===== src/rtl/mem_arbiter_pkg.sv =====
// Shared types for the memory arbiter: FSM state and latched operation kind.
// Index widths depend on the port count and are derived inside each module.
package arbiter_types;

    typedef enum logic [1:0] {
        IDLE  = 2'd0,
        ISSUE = 2'd1,
        RESP  = 2'd2
    } arb_state_t;

    typedef enum logic {
        ARB_READ  = 1'b0,
        ARB_WRITE = 1'b1
    } arb_op_t;

endpackage


===== src/rtl/mem_arbiter_grant.sv =====
// Rotating-priority request select: first requester at or after the start index, wrapping.
// Latency: purely combinational.
// Backpressure: none; the caller decides when the grant is consumed.
module arb_grant #(
    parameter int N_PORTS = 2,
    parameter int IDX_W   = 1
) (
    input  logic [N_PORTS-1:0] req,
    input  logic [IDX_W-1:0]   rr_ptr,
    input  logic               mode,
    output logic [IDX_W-1:0]   grant,
    output logic               grant_vld
);

    logic [IDX_W-1:0] start;
    int               idx;

    // Fixed priority is the rotating search anchored at index 0.
    always_comb begin
        grant     = '0;
        grant_vld = 1'b0;
        idx       = 0;
        start     = mode ? rr_ptr : '0;
        for (int i = 0; i < N_PORTS; i++) begin
            idx = int'(start) + i;
            if (idx >= N_PORTS) begin
                idx = idx - N_PORTS;
            end
            if (!grant_vld && req[idx[IDX_W-1:0]]) begin
                grant_vld = 1'b1;
                grant     = idx[IDX_W-1:0];
            end
        end
    end

endmodule


===== src/rtl/mem_arbiter.sv =====
// Merges N memory requesters onto one physical port (round-robin or fixed priority).
// Latency: strobe one cycle after request, req_resp one cycle after mem_resp; 3-cycle minimum turnaround.
// Backpressure: requests are held by the clients until req_resp; one transaction in flight at a time.
module mem_arbiter
    import arbiter_types::*;
#(
    parameter int N_PORTS = 2,
    parameter int ADDR_W  = 32,
    parameter int DATA_W  = 256,
    parameter int RR_MODE = 1
) (
    input  logic                        clk,
    input  logic                        rst,
    input  logic [N_PORTS-1:0]          req_read,
    input  logic [N_PORTS-1:0]          req_write,
    input  logic [N_PORTS*ADDR_W-1:0]   req_address,
    input  logic [N_PORTS*DATA_W-1:0]   req_wdata,
    output logic [N_PORTS-1:0]          req_resp,
    output logic [DATA_W-1:0]           req_rdata,
    output logic                        mem_read,
    output logic                        mem_write,
    output logic [ADDR_W-1:0]           mem_address,
    output logic [DATA_W-1:0]           mem_wdata,
    input  logic                        mem_resp,
    input  logic [DATA_W-1:0]           mem_rdata,
    output logic                        busy
);

    localparam int IDX_W = $clog2(N_PORTS);

    arb_state_t        state_q;
    arb_op_t           op_q;
    logic [IDX_W-1:0]  gnt_q;
    logic [IDX_W-1:0]  rr_ptr_q;
    logic [ADDR_W-1:0] addr_q;
    logic [DATA_W-1:0] wdata_q;
    logic [DATA_W-1:0] rdata_q;

    logic [N_PORTS-1:0] req_any;
    logic [IDX_W-1:0]   grant;
    logic               grant_vld;
    logic [ADDR_W-1:0]  sel_addr;
    logic [DATA_W-1:0]  sel_wdata;
    logic               sel_write;
    logic [IDX_W-1:0]   rr_ptr_nxt;

    assign req_any = req_read | req_write;

    arb_grant #(
        .N_PORTS (N_PORTS),
        .IDX_W   (IDX_W)
    ) u_grant (
        .req       (req_any),
        .rr_ptr    (rr_ptr_q),
        .mode      (RR_MODE != 0),
        .grant     (grant),
        .grant_vld (grant_vld)
    );

    // Constant-base slices keep the mux shallow and lint-clean for any port count.
    always_comb begin
        sel_addr  = '0;
        sel_wdata = '0;
        sel_write = 1'b0;
        for (int i = 0; i < N_PORTS; i++) begin
            if (grant == IDX_W'(i)) begin
                sel_addr  = req_address[i*ADDR_W +: ADDR_W];
                sel_wdata = req_wdata[i*DATA_W +: DATA_W];
                sel_write = req_write[i];
            end
        end
    end

    assign rr_ptr_nxt = (grant == IDX_W'(N_PORTS - 1)) ? '0 : grant + IDX_W'(1);

    always_ff @(posedge clk or posedge rst) begin
        if (rst) begin
            state_q  <= IDLE;
            op_q     <= ARB_READ;
            gnt_q    <= '0;
            rr_ptr_q <= '0;
            addr_q   <= '0;
            wdata_q  <= '0;
            rdata_q  <= '0;
        end else begin
            case (state_q)
                IDLE: begin
                    if (grant_vld) begin
                        gnt_q   <= grant;
                        op_q    <= sel_write ? ARB_WRITE : ARB_READ;
                        addr_q  <= sel_addr;
                        wdata_q <= sel_wdata;
                        state_q <= ISSUE;
                        if (RR_MODE != 0) begin
                            rr_ptr_q <= rr_ptr_nxt;
                        end
                    end
                end
                ISSUE: begin
                    if (mem_resp) begin
                        rdata_q <= mem_rdata;
                        state_q <= RESP;
                    end
                end
                RESP: begin
                    state_q <= IDLE;
                end
                default: begin
                    state_q <= IDLE;
                end
            endcase
        end
    end

    // Everything below is decoded from reset-cleared registers, so it drops with rst.
    always_comb begin
        req_resp = '0;
        for (int i = 0; i < N_PORTS; i++) begin
            req_resp[i] = (state_q == RESP) && (gnt_q == IDX_W'(i));
        end
    end

    assign req_rdata   = rdata_q;
    assign mem_read    = (state_q == ISSUE) && (op_q == ARB_READ);
    assign mem_write   = (state_q == ISSUE) && (op_q == ARB_WRITE);
    assign mem_address = addr_q;
    assign mem_wdata   = wdata_q;
    assign busy        = (state_q != IDLE);

endmodule


===== config.mk =====
export PLATFORM = asap7
export DESIGN_NAME = mem_arbiter
export DESIGN_NICKNAME = d
export VERILOG_FILES = /design/src/rtl/mem_arbiter_pkg.sv /design/src/rtl/mem_arbiter_grant.sv /design/src/rtl/mem_arbiter.sv
export SDC_FILE = /design/constraint.sdc
export NUM_CORES = 1
export LEC_CHECK = 0
export ABC_AREA = 1
export ABC_CLOCK_PERIOD_IN_PS = 3920
export BUFFER_PORTS_ARGS = -buffer_cell BUFx3_ASAP7_75t_R
export CAP_MARGIN = 20
export CORE_AREA = 1.5 1.5 45.8 46
export CORNER = BC
export CTS_CLUSTER_SIZE = 24
export DETAILED_ROUTE_END_ITERATION = 6
export DIE_AREA = 0 0 47.3 47.5
export REMOVE_ABC_BUFFERS = 1
export SYNTH_ARGS = -nofsm -noshare
export SYNTH_HDL_FRONTEND = slang
export SYNTH_SLANG_ARGS = --single-unit

===== constraint.sdc =====
# times in ps, capacitances in fF
create_clock -name clk -period 3920 [get_ports clk]
set_input_delay 784 -clock clk [delete_from_list [all_inputs] [get_ports clk]]
set_output_delay 784 -clock clk [all_outputs]
set_load 5 [all_outputs]

==> impl_metrics.prom, run 1 <==
# TYPE chip_impl_metric gauge
chip_impl_info{name="run_status",value="completed"} 1
chip_impl_metric{name="slew_violations",unit=""} 0
chip_impl_info{name="timing.rr.start",value="state_q[0]"} 1
chip_impl_metric{name="ir_worst_vdd",unit="mV"} 0.737
chip_impl_metric{name="grt_max_degree",unit=""} 150
chip_impl_metric{name="drt-initial-drc-count",unit=""} 717
chip_impl_metric{name="worst-path-max-fanout",unit=""} 84
chip_impl_metric{name="synth.avg_cell_area",unit="um^2"} 0.121
chip_impl_info{name="cts_tree",value="done"} 1
chip_impl_info{name="timing.hold.worst.class",value="reg2reg"} 1
chip_impl_metric{name="post_route_cells_drive_above_1_share",unit=""} 0.265
chip_impl_metric{name="grt_pass1_wl",unit="um"} 28000
chip_impl_metric{name="finalNetCount",unit=""} 6521
chip_impl_metric{name="leakagePower",unit="nW"} 307
chip_impl_metric{name="area_delta_synth_final",unit="%"} 33.9
chip_impl_metric{name="total_routed_wirelength",unit="um"} 20800
chip_impl_metric{name="design.die.area",unit="um^2"} 2250
chip_impl_metric{name="synthDominantCellAreaShare",unit=""} 0.436
chip_impl_metric{name="antenna-diode-count",unit=""} 0
chip_impl_metric{name="die_h",unit="um"} 47.5
chip_impl_metric{name="critical_path_arrival",unit="ps"} 1319
chip_impl_metric{name="relSlewSlack",unit=""} 0.0231
chip_impl_metric{name="final.min_clock_period",unit="ps"} 1265
chip_impl_metric{name="floorplan.die.width",unit="um"} 47.3
chip_impl_metric{name="clkTransAtPathRegs",unit="ps"} 15
chip_impl_metric{name="worst_pin_slew",unit="ps"} 313
chip_impl_metric{name="port-buffer-count",unit=""} 1387
chip_impl_metric{name="finalHoldWorstSlack",unit="ps"} 40.2
chip_impl_info{name="crit_start_category",value="input pin"} 1
chip_impl_metric{name="synth_cells",unit=""} 3933
chip_impl_metric{name="total_negative_setup_slack",unit="ps"} 0
chip_impl_metric{name="postLayoutCoreUtil",unit=""} 0.326
chip_impl_metric{name="numClockSinks",unit=""} 549
chip_impl_metric{name="cts_hold_repair.buffers",unit=""} 0
chip_impl_info{name="yosys-top-cells-area",value="DFFASRHQNx1 44%, OAI21x1 14%, INVx1 10%"} 1
chip_impl_metric{name="grt.overflow.total",unit=""} 0
chip_impl_metric{name="detailroute.via_count",unit=""} 41603
chip_impl_info{name="reg2reg_to",value="mem_wdata[162]"} 1
chip_impl_info{name="critical_path_cell_sequence",value="BUFx3 -> INVx2 -> NAND2x2 -> NOR2x2 -> NOR2x2 -> BUFx6f -> BUFx6f -> BUFx3 -> OAI21x1 -> NAND2x1"} 1
chip_impl_info{name="cts-root-buf",value="BUFx16f"} 1
chip_impl_metric{name="routability_congestion",unit=""} 0.609
chip_impl_metric{name="ctsLongestPathBuffers",unit=""} 3
chip_impl_metric{name="timing.critical_path.required",unit="ps"} 3974
chip_impl_metric{name="avgRoutedWirePerCell",unit="um"} 3.40
chip_impl_metric{name="ioPinCount",unit=""} 1388
chip_impl_info{name="endpoint_kind",value="flop"} 1
chip_impl_metric{name="rows",unit=""} 164
chip_impl_metric{name="post_cts_resized",unit=""} 0
chip_impl_metric{name="worst_skew_pair_latency",unit="ps"} 68
chip_impl_metric{name="first_global_vias",unit=""} 37425
chip_impl_metric{name="route.detailed.vias_per_inst",unit=""} 6.80
chip_impl_metric{name="yosys.cell_types.count",unit=""} 19
chip_impl_info{name="critical-path-top-delay-family",value="buffers and inverters"} 1
chip_impl_metric{name="mapped_cell_area",unit="um^2"} 477
chip_impl_metric{name="hold_viol_final",unit=""} 0
chip_impl_metric{name="setup_viol_count_final",unit=""} 0
chip_impl_info{name="cp_slowest_cell",value="NOR2x2"} 1
chip_impl_metric{name="achievable-frequency",unit="MHz"} 791
chip_impl_metric{name="ant_nets",unit=""} 0
chip_impl_metric{name="postCtsSetupRepairBufs",unit=""} 0
chip_impl_metric{name="cap_violations",unit=""} 0
chip_impl_metric{name="finClkSkew",unit="ps"} 5.43
chip_impl_info{name="criticalPathCategory",value="in2reg"} 1
chip_impl_info{name="synth.largest_area_cell",value="DFFASRHQNx1"} 1
chip_impl_info{name="worst_setup_path_startpoint",value="req_write[1]"} 1
chip_impl_metric{name="first_pass_iters",unit=""} 4
chip_impl_metric{name="yosysSeqAreaShare",unit=""} 0.436
chip_impl_metric{name="dp.final_hpwl",unit="um"} 16800
chip_impl_metric{name="yosysWarningCount",unit=""} 1
chip_impl_metric{name="number_of_cells_on_the_critical_path",unit=""} 10
chip_impl_metric{name="clock_tree.htree_level_count",unit=""} 2
chip_impl_info{name="setup_repair_after_global_routing_missed_its_margin",value="false"} 1
chip_impl_metric{name="grt_util_all_layers",unit=""} 0.107
chip_impl_metric{name="drc_errors",unit=""} 0
chip_impl_metric{name="regToRegSetupSlack",unit="ps"} 3410
chip_impl_metric{name="core-area",unit="um^2"} 1960
chip_impl_metric{name="r2r.worst_path.cells",unit=""} 9
chip_impl_metric{name="power.density",unit="nW/um^2"} 2390
chip_impl_metric{name="max_stage_delay",unit="ps"} 85
chip_impl_metric{name="starting_density_of_the_core",unit=""} 0.243
chip_impl_info{name="endpoint",value="mem_wdata[162]"} 1
chip_impl_metric{name="worst-path-buf-inv",unit=""} 5
chip_impl_metric{name="ys_seq_elements",unit=""} 549
chip_impl_metric{name="cts_made_buffers",unit=""} 34
chip_impl_metric{name="layout_worst_path_cycle_share",unit=""} 0.323
synthesized netlist by cell type:
| cell type | n |
|---|---|
| INVx1 | 1130 |
| OAI21x1 | 582 |
| DFFASRHQNx1 | 549 |
| NAND2x1 | 292 |
| NOR2x1 | 291 |
| AOI21x1 | 289 |
| AND3x1 | 260 |
| AO21x1 | 257 |
| BUFx2 | 227 |
| BUFx3 | 36 |
| BUFx4f | 11 |
| BUFx4 | 2 |
| AND2x2 | 1 |
| BUFx6f | 1 |
| INVx2 | 1 |
| NAND2x2 | 1 |
| NOR2x2 | 1 |
| OR2x2 | 1 |
| TIEHIx1 | 1 |
metrics by stage:
stage	power [mW]	area (um^2)	setup WS, ps	cells
detailed placement	1.32	619	2619	6051
global placement	1.31	619	2616	6050
finish	1.53	639	2655	6115
global route	1.58	639	2652	6115
CTS	1.53	637	2701	6109
floorplan	1.43	480	-1333	4204
state kept, by name, summed over array words and instances (netlist names):
signal / cells
req_rdata: 256
state_q: 2
rr_ptr_q: 1
mem_wdata: 256
mem_address: 32
gnt_q: 1
op_q: 1
power by group:
group / total [mW] / internal [mW] / switching (mW)
logic: 0.928 / 0.333 / 0.594
clock network: 0.215 / 0.132 / 0.0835
registers: 0.387 / 0.356 / 0.0304
total: 1.53 / 0.821 / 0.708
cells in the final DEF, fill, tap and decap left out, drive strengths merged:
cell type | netlist | layout
TIEHI | 1 | 549
NAND2 | 293 | 293
DFFASRHQN | 549 | 549
INV | 1131 | 1138
OAI21 | 582 | 582
AO21 | 257 | 257
AOI21 | 289 | 289
AND2 | 1 | 1
AND3 | 260 | 260
BUF | 277 | 1493
OR2 | 1 | 1
NOR2 | 292 | 292
final cells by class:
cell class	instances	area (um^2)
fillers	9662	1320
flip-flops and latches	549	208
multi-input cells	1975	199
repair buffers	1442	129
inverters	1131	49.5
tie cells	549	24.0
clock buffers	51	17.4
well taps	411	12.0
clock inverters	7	0.642
logic make-up (layout without fill, tap and decap cells):
kind of cell,Yosys count,in the layout,synth area share
AOI/OAI and AO/OA,1128,1128,0.260
and+or+nand+nor,847,847,0.155
buffers and inverters,1408,2631,0.148
other,1,549,0.0000916
DFF,549,549,0.436
how the worst min path moves through the flow:
stage / cells past startpoint / startpoint / slack, ps / end
detailed placement: 1 / rr_ptr_q / 40 / rr_ptr_q
CTS: 1 / rr_ptr_q / 41 / rr_ptr_q
global placement: 1 / rr_ptr_q / 41 / rr_ptr_q
finish: 1 / rr_ptr_q / 40 / rr_ptr_q
floorplan: 1 / rr_ptr_q / 39 / rr_ptr_q
global route: 1 / rr_ptr_q / 42 / rr_ptr_q
routing by layer:
metal	share of wire	wire length (um)	GRT usage	vias to the layer above
M1	-	-	-	14747
M2	0.34	7080	0.225	22480
M3	0.38	7920	0.172	3325
M4	0.16	3410	0.0731	1039
M5	0.11	2370	0.0685	10
M6	0	0	0	2
M7	0	0	0	-
Power figures use the tool's default switching activity.
==> run 2, diff against run 1 <==
--- a/config.mk
+++ b/config.mk
@@ -6,14 +6,14 @@
 export NUM_CORES = 1
 export LEC_CHECK = 0
 export ABC_AREA = 1
-export ABC_CLOCK_PERIOD_IN_PS = 3920
+export ABC_CLOCK_PERIOD_IN_PS = 1210
 export BUFFER_PORTS_ARGS = -buffer_cell BUFx3_ASAP7_75t_R
 export CAP_MARGIN = 20
-export CORE_AREA = 1.5 1.5 45.8 46
+export CORE_AREA = 1.5 1.5 46.1 46.3
 export CORNER = BC
 export CTS_CLUSTER_SIZE = 24
 export DETAILED_ROUTE_END_ITERATION = 6
-export DIE_AREA = 0 0 47.3 47.5
+export DIE_AREA = 0 0 47.6 47.8
 export REMOVE_ABC_BUFFERS = 1
 export SYNTH_ARGS = -nofsm -noshare
 export SYNTH_HDL_FRONTEND = slang
==> constraint.sdc (replaced) <==
# times in ps, capacitances in fF
create_clock -name clk -period 1210 [get_ports clk]
set_input_delay 242 -clock clk [delete_from_list [all_inputs] [get_ports clk]]
set_output_delay 242 -clock clk [all_outputs]
set_load 5 [all_outputs]
==> run 2 against run 1 <==
Effect of this change:
- the run now ends with max-slew violations unresolved
- power grew to 3.3 times the previous value
- die area increased by 1.3%
- non-clock buffer count shrank 1
- combinational power grew to 3.2 times the previous value
- clock skew increased by 6.1 ps
- cell area grew 0.36%
- clock power rose to 3.3 times the previous value
- sequential share of layout area shrank 0.12 points
- global-route usage shrank 0.12 points
- routed wire length rose by 0.37%
- critical path depth down 1
- critical endpoint is now mem_wdata[74]
- largest cell class unchanged
==> impl_metrics.prom, run 2 (synthesis gave the netlist of run 1 again) <==
# TYPE chip_impl_metric gauge
chip_impl_metric{name="post_route_cells_drive_above_1_share",unit=""} 0.265
chip_impl_metric{name="antenna-diode-count",unit=""} 0
chip_impl_metric{name="worst_pin_slew",unit="ps"} 338
chip_impl_metric{name="detailroute.via_count",unit=""} 41723
chip_impl_metric{name="power.net_switching",unit="mW"} 2.31
chip_impl_info{name="timing.hold.worst.class",value="reg2reg"} 1
chip_impl_metric{name="critical_path_arrival",unit="ps"} 673
chip_impl_metric{name="postLayoutCoreUtil",unit=""} 0.323
chip_impl_metric{name="cts_made_buffers",unit=""} 35
chip_impl_metric{name="worst-path-max-fanout",unit=""} 73
chip_impl_metric{name="post_cts_resized",unit=""} 0
chip_impl_info{name="most_common_cell_after_layout_fill_and_taps_aside",value="BUFx3"} 1
chip_impl_metric{name="m2_usage_in_global_routing",unit=""} 0.218
chip_impl_metric{name="finalNetCount",unit=""} 6521
chip_impl_metric{name="die_h",unit="um"} 47.8
chip_impl_metric{name="postCtsSetupRepairBufs",unit=""} 0
chip_impl_metric{name="total_routed_wirelength",unit="um"} 20800
chip_impl_info{name="criticalPathCategory",value="in2reg"} 1
chip_impl_metric{name="worst_skew_pair_latency",unit="ps"} 75
chip_impl_metric{name="cap_violations",unit=""} 0
chip_impl_metric{name="route.detailed.vias_per_inst",unit=""} 6.82
chip_impl_metric{name="final-instance-count-excl-fill",unit=""} 6121
chip_impl_metric{name="ctsLongestPathBuffers",unit=""} 3
chip_impl_metric{name="ant_nets",unit=""} 0
chip_impl_metric{name="port-buffer-count",unit=""} 1387
chip_impl_metric{name="floorplan.die.width",unit="um"} 47.6
chip_impl_metric{name="power.share.sequential",unit=""} 0.251
chip_impl_info{name="crit_start_category",value="input pin"} 1
chip_impl_metric{name="clock_tree.htree_level_count",unit=""} 2
chip_impl_metric{name="finClkSkew",unit="ps"} 11.5
chip_impl_metric{name="final.fill_count",unit=""} 9678
chip_impl_metric{name="cts_hold_repair.buffers",unit=""} 0
chip_impl_metric{name="share_comb_of_total_power",unit=""} 0.604
chip_impl_metric{name="leakagePower",unit="nW"} 308
chip_impl_metric{name="numClockSinks",unit=""} 549
chip_impl_metric{name="power.density",unit="nW/um^2"} 7760
chip_impl_metric{name="dp.final_hpwl",unit="um"} 16800
chip_impl_metric{name="pwr-share-clk",unit=""} 0.144
chip_impl_metric{name="layout_worst_path_cycle_share",unit=""} 0.507
chip_impl_metric{name="dp_worst_setup_slack",unit="ps"} 603
chip_impl_metric{name="rows",unit=""} 165
chip_impl_info{name="layout.cells.most_common_list",value="1407 x BUFx3, 1128 x INVx1, 582 x OAI21x1"} 1
chip_impl_metric{name="starting_density_of_the_core",unit=""} 0.240
chip_impl_metric{name="slew_violations",unit=""} 45
chip_impl_info{name="gr-max-usage-layer",value="M2"} 1
chip_impl_metric{name="power.total",unit="mW"} 4.97
chip_impl_metric{name="grt_pass1_wl",unit="um"} 28100
chip_impl_info{name="endpoint_kind",value="flop"} 1
chip_impl_metric{name="grt_max_degree",unit=""} 149
chip_impl_metric{name="ioPinCount",unit=""} 1388
chip_impl_metric{name="relSlewSlack",unit=""} -0.0569
chip_impl_metric{name="achievable-frequency",unit="MHz"} 1630
chip_impl_metric{name="dp_cells",unit=""} 6051
chip_impl_metric{name="grt.overflow.total",unit=""} 0
chip_impl_metric{name="drc_errors",unit=""} 0
chip_impl_metric{name="globalRoutem4Util",unit=""} 0.0751
chip_impl_metric{name="routability_congestion",unit=""} 0.626
chip_impl_info{name="run_status",value="finished, violations left"} 1
chip_impl_metric{name="hold_viol_final",unit=""} 0
chip_impl_metric{name="drt-initial-drc-count",unit=""} 777
chip_impl_metric{name="core-area",unit="um^2"} 1980
chip_impl_metric{name="setup_viol_count_final",unit=""} 0
chip_impl_info{name="failed_checks",value="max-slew violations"} 1
chip_impl_metric{name="gr-usage-m3",unit=""} 0.165
chip_impl_metric{name="power.switching_fraction",unit=""} 0.465
chip_impl_metric{name="final.min_clock_period",unit="ps"} 614
chip_impl_metric{name="design.die.area",unit="um^2"} 2280
chip_impl_metric{name="clkTransAtPathRegs",unit="ps"} 13
chip_impl_metric{name="avgRoutedWirePerCell",unit="um"} 3.41
chip_impl_metric{name="ir_worst_vdd",unit="mV"} 2.48
chip_impl_metric{name="first_pass_iters",unit=""} 4
chip_impl_metric{name="total_negative_setup_slack",unit="ps"} 0
chip_impl_info{name="cts-root-buf",value="BUFx16f"} 1
chip_impl_info{name="cts_tree",value="done"} 1
chip_impl_metric{name="timing.critical_path.required",unit="ps"} 1270
chip_impl_metric{name="grt_util_all_layers",unit=""} 0.106
chip_impl_metric{name="power_report.internal_total",unit="mW"} 2.66
chip_impl_metric{name="post-route-worst-setup-slack",unit="ps"} 596
chip_impl_metric{name="area_delta_synth_final",unit="%"} 34.4
chip_impl_metric{name="first_global_vias",unit=""} 37273
chip_impl_info{name="setup_repair_after_global_routing_missed_its_margin",value="false"} 1
[run 2: final cells by class]
class	count	area [um^2]	area share
repair buffers	1441	129	0.201
clock inverters	15	3.06	0.00477
tie cells	549	24.0	0.0374
inverters	1131	49.5	0.0772
flip-flops and latches	549	208	0.324
clock buffers	48	16.9	0.0263
well taps	413	12.0	0.0188
multi-input cells	1975	199	0.310
[run 2: worst paths after layout]
path                       slack, ps        endpoint  cells after the start        start
min                               41        rr_ptr_q                      1     rr_ptr_q
max reg2reg                      738   mem_wdata[74]                      7     rr_ptr_q
max                              596   mem_wdata[74]                      9  req_read[1]
max in group asynchronous        736  mem_wdata[120]                      5          rst
min in group asynchronous        180  req_rdata[110]                      2          rst
min reg2reg                       41        rr_ptr_q                      1     rr_ptr_q
[run 2: power by group through the flow]
stage	Combinational, mW	Clock [mW]	Sequential [mW]
3_5_place_dp	2.99	0	1.27
4_1_cts	3.00	0.726	1.25
2_1_floorplan	3.05	0	1.28
6_report	3.01	0.718	1.25
5_1_grt	3.13	0.745	1.26
3_3_place_gp	2.98	0	1.27
[run 2: routing by layer]
layer  routed length, um  up-vias
M7                     1        -
M6                    86       12
M5                  2670       20
M4                  3460     1036
M3                  7690     3447
M2                  6940    22457
M1                     -    14751
[run 2: critical path: stages]
cell and delay, ps:
BUFx3 11, INVx1 10, NAND2x2 24, NAND2x2 53
BUFx3 61, BUFx6f 36, NOR2x1 48, OAI21x1 18
NAND2x1 8
[run 2: per-stage QoR]
step	instance area, um^2	hold WS [ps]
2_1_floorplan	480	38.7
3_3_place_gp	619	39.8
3_5_place_dp	619	40.8
4_1_cts	639	41.1
5_1_grt	641	42.8
6_report	641	40.7
==> run 3, diff against run 2 <==
--- a/config.mk
+++ b/config.mk
@@ -6,14 +6,14 @@
 export NUM_CORES = 1
 export LEC_CHECK = 0
 export ABC_AREA = 1
-export ABC_CLOCK_PERIOD_IN_PS = 1210
+export ABC_CLOCK_PERIOD_IN_PS = 540
 export BUFFER_PORTS_ARGS = -buffer_cell BUFx3_ASAP7_75t_R
 export CAP_MARGIN = 20
-export CORE_AREA = 1.5 1.5 46.1 46.3
+export CORE_AREA = 1.5 1.5 45.8 46
 export CORNER = BC
 export CTS_CLUSTER_SIZE = 24
 export DETAILED_ROUTE_END_ITERATION = 6
-export DIE_AREA = 0 0 47.6 47.8
+export DIE_AREA = 0 0 47.3 47.5
 export REMOVE_ABC_BUFFERS = 1
 export SYNTH_ARGS = -nofsm -noshare
 export SYNTH_HDL_FRONTEND = slang
==> constraint.sdc (replaced) <==
# times in ps, capacitances in fF
create_clock -name clk -period 540 [get_ports clk]
set_input_delay 108 -clock clk [delete_from_list [all_inputs] [get_ports clk]]
set_output_delay 108 -clock clk [all_outputs]
set_load 5 [all_outputs]
==> run 3 against run 2 <==
Effect of this change:
- the flow now finishes without violations
- cell area about the same
- global-route usage up 0.25 points
- hold slack lost 0.49 ps
- power rose by 120%
- non-clock buffer count up 24
- cell count is 0.31% higher
- critical endpoint is now busy
==> impl_metrics.prom, run 3 (synthesis gave the netlist of run 1 again) <==
# TYPE chip_impl_metric gauge
chip_impl_info{name="run_status",value="completed"} 1
chip_impl_info{name="timing.hold.worst.class",value="reg2reg"} 1
chip_impl_metric{name="achievable-frequency",unit="MHz"} 2800
chip_impl_metric{name="grt.overflow.total",unit=""} 0
chip_impl_metric{name="finalNetCount",unit=""} 6544
chip_impl_metric{name="postCtsSetupRepairBufs",unit=""} 0
chip_impl_metric{name="ant_nets",unit=""} 0
chip_impl_metric{name="avgRoutedWirePerCell",unit="um"} 3.43
chip_impl_metric{name="worst-path-max-fanout",unit=""} 21
chip_impl_info{name="endpoint_kind",value="primary output"} 1
chip_impl_metric{name="routability_congestion",unit=""} 0.610
chip_impl_info{name="setup_repair_after_global_routing_missed_its_margin",value="false"} 1
chip_impl_metric{name="layout_worst_path_cycle_share",unit=""} 0.662
chip_impl_metric{name="design.die.area",unit="um^2"} 2250
chip_impl_metric{name="port-buffer-count",unit=""} 1387
chip_impl_metric{name="drc_errors",unit=""} 0
chip_impl_metric{name="finalInstanceArea",unit="um^2"} 642
chip_impl_metric{name="final.min_clock_period",unit="ps"} 357
chip_impl_info{name="cts-root-buf",value="BUFx16f"} 1
chip_impl_metric{name="numClockSinks",unit=""} 549
chip_impl_metric{name="post_cts_resized",unit=""} 0
chip_impl_metric{name="first_global_vias",unit=""} 37462
chip_impl_info{name="worst_setup_path_startpoint",value="state_q[0]"} 1
chip_impl_metric{name="placement.cell_area",unit="um^2"} 623
chip_impl_metric{name="ctsLongestPathBuffers",unit=""} 3
chip_impl_metric{name="m4_routed_length",unit="um"} 3360
chip_impl_metric{name="timing.critical_path.required",unit="ps"} 432
chip_impl_metric{name="cts_hold_repair.buffers",unit=""} 0
chip_impl_metric{name="leakagePower",unit="nW"} 308
chip_impl_metric{name="worst_pin_slew",unit="ps"} 290
chip_impl_metric{name="setup_viol_count_final",unit=""} 0
chip_impl_metric{name="core-area",unit="um^2"} 1960
chip_impl_metric{name="clkTransAtPathRegs",unit="ps"} 15
chip_impl_metric{name="detailroute.via_count",unit=""} 41816
chip_impl_metric{name="ioPinCount",unit=""} 1388
chip_impl_metric{name="critical_path_arrival",unit="ps"} 249
chip_impl_info{name="most_common_cell_after_layout_fill_and_taps_aside",value="BUFx3"} 1
chip_impl_metric{name="antenna-diode-count",unit=""} 0
chip_impl_metric{name="clock_tree.htree_level_count",unit=""} 2
chip_impl_info{name="criticalPathCategory",value="reg2out"} 1
chip_impl_metric{name="finClkSkew",unit="ps"} 11.2
chip_impl_metric{name="first_pass_iters",unit=""} 4
chip_impl_metric{name="final-instance-count-excl-fill",unit=""} 6140
chip_impl_info{name="hp-start",value="rr_ptr_q"} 1
chip_impl_metric{name="final.fill_count",unit=""} 9589
chip_impl_metric{name="grt_pass1_wl",unit="um"} 28300
chip_impl_metric{name="post_route_cells_drive_above_1_share",unit=""} 0.268
chip_impl_metric{name="rows",unit=""} 164
chip_impl_metric{name="dp_cells",unit=""} 6078
chip_impl_metric{name="grt_max_degree",unit=""} 116
chip_impl_metric{name="relSlewSlack",unit=""} 0.0929
chip_impl_metric{name="grt_util_all_layers",unit=""} 0.108
chip_impl_metric{name="area_delta_synth_final",unit="%"} 34.4
chip_impl_metric{name="ir_worst_vdd",unit="mV"} 6.73
chip_impl_metric{name="dp.final_hpwl",unit="um"} 17100
chip_impl_metric{name="slew_violations",unit=""} 0
chip_impl_metric{name="starting_density_of_the_core",unit=""} 0.243
chip_impl_metric{name="gr-usage-m3",unit=""} 0.173
chip_impl_info{name="layout.cells.most_common_list",value="1431 x BUFx3, 1128 x INVx1, 582 x OAI21x1"} 1
chip_impl_info{name="crit_start_category",value="flop"} 1
chip_impl_metric{name="power.density",unit="nW/um^2"} 17200
chip_impl_info{name="gr-max-usage-layer",value="M2"} 1
chip_impl_metric{name="cap_violations",unit=""} 0
chip_impl_metric{name="globalRoutem4Util",unit=""} 0.0724
chip_impl_metric{name="power.total",unit="mW"} 11.0
chip_impl_metric{name="cts_made_buffers",unit=""} 34
chip_impl_metric{name="m2_usage_in_global_routing",unit=""} 0.228
chip_impl_metric{name="floorplan.die.width",unit="um"} 47.3
chip_impl_info{name="timing.rr.start",value="state_q[1]"} 1
chip_impl_metric{name="routedLengthm2",unit="um"} 7220
chip_impl_metric{name="hold_viol_final",unit=""} 0
chip_impl_metric{name="route.detailed.vias_per_inst",unit=""} 6.81
chip_impl_metric{name="die_h",unit="um"} 47.5
chip_impl_info{name="cts_tree",value="done"} 1
chip_impl_metric{name="worst_skew_pair_latency",unit="ps"} 74
chip_impl_metric{name="drt-initial-drc-count",unit=""} 844
chip_impl_metric{name="wl_m3",unit="um"} 7990
chip_impl_metric{name="total_routed_wirelength",unit="um"} 21000
-- run 3: changes by cell type in the layout (fill, tap and decap cells not counted), sizes merged --
cell,before,now
INV,1140,1141
BUF,1489,1514
CKINVDC,6,1
-- run 3: power breakdown --
group          switching [mW]  total [mW]  internal (mW)
combinational            4.32        6.67           2.35
clock                   0.616        1.56          0.940
sequential              0.221        2.80           2.58
-- run 3: worst paths after layout --
kind,end,slack (ps),cells after the start
max in group asynchronous,mem_address[27],334,3
hold / removal,rr_ptr_q,40,1
setup reg to reg,req_rdata[225],206,6
hold reg to reg,rr_ptr_q,40,1
min in group asynchronous,req_rdata[30],58,2
setup / recovery,busy,183,3
-- run 3: layout make-up --
type                    instances  area, um^2  area share
multi-input cells            1975         199       0.309
clock buffers                  49        16.9      0.0263
clock inverters                11        1.21     0.00189
tie cells                     549        24.0      0.0374
repair buffers               1465         131       0.205
well taps                     411        12.0      0.0187
inverters                    1131        49.5      0.0772
flip-flops and latches        549         208       0.324
-- run 3: critical path: stages (launching register included) --
cell	delay [ps]
DFFASRHQNx1	61
AND2x2	26
INVx3	26
BUFx3	32
-- run 3: stage by stage --
stage	utilization	TNS (ps)	hold slack (ps)	worst slack, ps
floorplan	-	-1793960	38.7	-4037
global placement	0.318	0	39.8	130
detailed placement	0.318	0	40.4	125
CTS	0.327	0	36.3	171
global route	0.327	0	41.8	167
finish	0.327	0	40.2	183
-- run 3: metal layers --
metal | vias up | share of wire
M5 | 22 | 0.12
M7 | - | 0
M2 | 22566 | 0.34
M6 | 8 | 0.0019
M3 | 3381 | 0.38
M4 | 1044 | 0.16
M1 | 14795 | -
